==> src/rtl/logic_op_scheduler.sv <==
// logic_op_scheduler: two requesters share one bitwise logic unit.
// Round-robin arbitration in IDLE, one EXEC cycle, then a held RESP
// until the consumer takes the result.
module logic_op_scheduler #(
  parameter int WIDTH = 16
) (
  input  logic           clk,
  input  logic           reset,
  input  logic           req0_valid,
  output logic           req0_ready,
  input  logic [1:0]     req0_op,
  input  logic [WIDTH:1] req0_a,
  input  logic [WIDTH:1] req0_b,
  input  logic           req1_valid,
  output logic           req1_ready,
  input  logic [1:0]     req1_op,
  input  logic [WIDTH:1] req1_a,
  input  logic [WIDTH:1] req1_b,
  output logic           rsp_valid,
  output logic           rsp_id,
  output logic [WIDTH:1] rsp_data,
  input  logic           rsp_ready,
  output logic           busy
);

  typedef enum logic [1:0] {
    IDLE = 2'd0,
    EXEC = 2'd1,
    RESP = 2'd2
  } state_t;

  state_t         state;
  logic           last_grant;
  logic [1:0]     op_q;
  logic [WIDTH:1] a_q;
  logic [WIDTH:1] b_q;
  logic           id_q;

  logic           grant0;
  logic           grant1;
  logic [WIDTH:1] unit_y;

  // Round-robin grant: a lone requester always wins; on contention the
  // requester that did not win last time gets the slot.
  always_comb begin
    grant0 = 1'b0;
    grant1 = 1'b0;
    if (state == IDLE) begin
      if (req0_valid && req1_valid) begin
        grant0 = last_grant;
        grant1 = ~last_grant;
      end else begin
        grant0 = req0_valid;
        grant1 = req1_valid;
      end
    end
  end

  assign req0_ready = grant0;
  assign req1_ready = grant1;

  // Shared logic unit, fed only from latched operands so no request input
  // reaches the response path combinationally.
  always_comb begin
    unit_y = '0;
    unique case (op_q)
      2'b00:   unit_y = a_q & b_q;
      2'b01:   unit_y = a_q | b_q;
      2'b10:   unit_y = a_q ^ b_q;
      default: unit_y = ~a_q;
    endcase
  end

  // Scheduler FSM with registered response and busy outputs.
  always_ff @(posedge clk or posedge reset) begin
    if (reset) begin
      state      <= IDLE;
      last_grant <= 1'b1;
      op_q       <= '0;
      a_q        <= '0;
      b_q        <= '0;
      id_q       <= 1'b0;
      rsp_valid  <= 1'b0;
      rsp_id     <= 1'b0;
      rsp_data   <= '0;
      busy       <= 1'b0;
    end else begin
      unique case (state)
        IDLE: begin
          if (grant0) begin
            op_q       <= req0_op;
            a_q        <= req0_a;
            b_q        <= req0_b;
            id_q       <= 1'b0;
            last_grant <= 1'b0;
            busy       <= 1'b1;
            state      <= EXEC;
          end else if (grant1) begin
            op_q       <= req1_op;
            a_q        <= req1_a;
            b_q        <= req1_b;
            id_q       <= 1'b1;
            last_grant <= 1'b1;
            busy       <= 1'b1;
            state      <= EXEC;
          end
        end
        EXEC: begin
          rsp_data  <= unit_y;
          rsp_id    <= id_q;
          rsp_valid <= 1'b1;
          state     <= RESP;
        end
        RESP: begin
          if (rsp_ready) begin
            rsp_valid <= 1'b0;
            busy      <= 1'b0;
            state     <= IDLE;
          end
        end
        default: begin
          rsp_valid <= 1'b0;
          busy      <= 1'b0;
          state     <= IDLE;
        end
      endcase
    end
  end

endmodule

==> config.mk <==
export PLATFORM = asap7
export DESIGN_NAME = logic_op_scheduler
export DESIGN_NICKNAME = d
export VERILOG_FILES = /design/src/rtl/logic_op_scheduler.sv
export SDC_FILE = /design/constraint.sdc
export NUM_CORES = 1
export LEC_CHECK = 0
export ABC_AREA = 1
export BUFFER_PORTS_ARGS = -buffer_cell BUFx2_ASAP7_75t_R
export CORE_MARGIN = 1.5
export CORE_UTILIZATION = 55
export CORNER = TC
export CTS_BUF_LIST = BUFx2_ASAP7_75t_R BUFx4_ASAP7_75t_R BUFx8_ASAP7_75t_R
export CTS_CLUSTER_DIAMETER = 8
export DETAILED_ROUTE_END_ITERATION = 7
export GPL_ROUTABILITY_DRIVEN = 0
export PLACE_DENSITY = 0.8
export SKIP_CTS_REPAIR_TIMING = 1
export SYNTH_ARGS = -nofsm -noshare
export SYNTH_HDL_FRONTEND = slang
export SYNTH_SLANG_ARGS = --single-unit
==> constraint.sdc <==
# times in ps, capacitances in fF
create_clock -name clk -period 837 [get_ports clk]
set_input_delay 167.4 -clock clk [delete_from_list [all_inputs] [get_ports clk]]
set_output_delay 167.4 -clock clk [all_outputs]
set_load 1 [all_outputs]
==> results.md <==
## Run status
• **status** finished, final reports clean

## Route
• **post-detailed-route count of antenna-violating nets** 0
• **M2 Wirelength** 447 µm
• **sum of M4 wire segment lengths after detailed routing** 103 µm
• **Routed wire per std cell** 1.69 µm
• **M3 WL post-DR** 499 µm
• **total DRC errors in the routed layout** 0
• **total via count after detailed routing** 4119
• **vias per cell** 6.18
• **first-pass detailed-route iteration total** 2
• **Top Metal Used** M5
• **First DRT Iteration DRCs** 101
• **Routed WL** 1.13 mm

## Placed design
• **HPWL Detailed** 871 µm
• **Port Buf Inserts** 93

## CTS
• **clock latency of the later-clocked register in the worst-skew pair** 62 ps
• **CTS Buf Count** 9
• **clock transition time at the flip-flop clock pins of the worst setup and hold paths** 28 ps
• **clock buffer depth** 2
• **total number of H-tree levels** 3
• **Root Buffer** BUFx2_ASAP7_75t_R
• **clock tree from TritonCTS** built
• **clock tree sinks** 57

## Worst setup path
• **highest-delay cell along the critical path** BUFx3_ASAP7_75t_R
• **endpoint arrival time on the critical path** 357 ps
• **endpoint kind of the worst setup timing path** output port
• **cell seen most often among critical-path stages** BUFx2_ASAP7_75t_R
• **largest delay contributor family on the critical path** buffers and inverters
• **Worst Path Class, Setup** in2out
• **CP startpoint kind** input pin
• **critical path data required time** 670 ps
• **largest driver fanout on the critical path** 35
• **Bufs and invs on worst path** 4
• **delay of the slowest cell on the worst path** 76 ps
• **cells along the critical path** BUFx2, INVx1, NAND2x1, AOI21x1, BUFx3, BUFx2

## Layout
• **fraction of layout instances using a drive strength above 1** 33.6%
• **nets** 662
• **count of inserted antenna diode cells** 0
• **Synth-to-Final Area Change** 18.6%

## Timing
• **Worst Hold Slack** 68.2 ps
• **Worst Tran Pin Value** 259 ps
• **worst rel slew slack** 19.2%
• **post-route clock period utilization** 62.6%
• **setup repair after global routing missed its margin** false
• **count of pins over their slew limit** 0
• **Final min period** 524 ps
• **final setup skew** 5.06 ps
• **maximum frequency from static timing analysis** 1910 MHz
• **final setup TNS** 0 ps
• **final hold violation count** 0
• **final setup violating endpoints** 0

## Die
• **Ports** 94
• **Initial Util** 56.9%
• **die boundary height** 13.3 µm
• **die area** 177 µm²
• **width of the die** 13.3 µm
• **CORE AREA** 102 µm²
• **number of placement rows** 37

## Power
• **power per cell area** 8790 mW/mm²
• **Final Power** 0.000609 W
• **maximum vdd ir drop** 2790 µV
• **leakage power figure** 44.1 nW

## Logic synthesis
• **Seq cells post-synth** 57
• **number of unique standard cell types used by synthesis** 17
• **most frequent cells after synthesis** AOI21x1_ASAP7_75t_R (85), INVx1_ASAP7_75t_R (79), OAI21x1_ASAP7_75t_R (68)
• **synthesized instance count** 449
• **Synth Area per Inst** 0.130 µm²
• **portion of the post-synthesis area used by sequential elements** 37.0%
• **Synth warnings** 1
• **portion of synthesized cell area occupied by the leading cell type** 37.0%
• **cell area after synthesis** 58.3 µm²
• **most area-consuming cells after synthesis** DFFASRHQNx1_ASAP7_75t_R (37%), AOI21x1_ASAP7_75t_R (17%), OAI21x1_ASAP7_75t_R (14%)
• **main flop type after synthesis** DFFASRHQNx1_ASAP7_75t_R
• **dominant cell by count in the synthesized netlist** AOI21x1_ASAP7_75t_R
• **cell type with the highest aggregate area in the netlist** DFFASRHQNx1_ASAP7_75t_R
• **share of synthesized flip-flops with an asynchronous set or reset** 100%

## Global route
• **sum of overflow across all layers after global routing** 0
• **global-route usage over all layers** 8.15%
• **via count of the first global-routing pass** 3975
• **maximum number of pins on one net before global-route repair** 58
• **first-pass GRT wire length** 1.92 mm

## Job
• **maxcap violations** 0

## Min path
• **type of the tightest min-delay check** reg2reg

==> worst register-to-register path: stages (launching register included) <==
cell and delay, ps:
DFFASRHQNx1_ASAP7_75t_R 76, AOI21x1_ASAP7_75t_R 56, BUFx6f_ASAP7_75t_R 39, BUFx6f_ASAP7_75t_R 27, OAI21x1_ASAP7_75t_R 13, BUFx6f_ASAP7_75t_R 49
INVx3_ASAP7_75t_R 50, AO21x1_ASAP7_75t_R 19
==> sequential cells by signal, summed over array words and instances (netlist names), 2 cells and up <==
name / cells
state: 2
b_q: 16
rsp_data: 16
op_q: 2
a_q: 16
==> cells in the final DEF (no fill, tap or decap), drive strengths merged <==
master	instances
AOI21	85
OAI21	68
AO21	5
OA21	1
INV	100
NAND2	38
TIEHI	57
NOR2	2
AND2	34
AND3	34
DFFASRHQN	57
BUF	112
==> worst paths after layout <==
kind	startpoint	end	slack, ps	depth (start not counted)
worst min register to register	busy	busy	68	2
max in group asynchronous	reset	last_grant	565	2
min in group asynchronous	reset	rsp_data[16]	159	2
worst max register to register	last_grant	busy	492	7
worst min-delay path	busy	busy	68	2
worst max-delay path	req1_valid	req0_ready	313	6
==> cell type report <==
cell class / count / area [µm²]
well taps: 74 / 2.16
fillers: 619 / 33.3
clock inverters: 3 / 0.190
clock buffers: 12 / 1.08
inverters: 97 / 4.53
flip-flops and latches: 57 / 21.6
multi-input cells: 267 / 29.6
tie cells: 57 / 2.49
repair buffers: 100 / 7.57
==> cell families after synthesis <==
logic type | synth area share (%)
AOI/OAI and AO/OA | 31.5
buffers and inverters | 12.2
DFF | 37.0
other | 0.0750
and+or+nand+nor | 19.2
==> power breakdown <==
part | internal [W] | switching (W) | total, W
Sequential | 0.000147 | 0.0000329 | 0.000180
Combinational | 0.000146 | 0.000233 | 0.000379
Clock | 0.0000209 | 0.0000288 | 0.0000497
==> layer usage <==
metal	global-route usage, %	vias up
M4	2.93	62
M3	14.1	231
M1	-	1640
M5	4.10	0
M7	0	-
M6	0	0
M2	19.4	2186
==> through the flow <==
stage,util (%),cell area [µm²],std cells,setup WS (ps)
detailed placement,66.3,67.9,652,314
global route,67.5,69.2,667,304
finish,67.5,69.2,667,313
global placement,66.0,67.7,650,318
CTS,67.5,69.2,667,314
floorplan,-,60.8,505,388
Note: power is estimated with default switching activity, not from simulation.
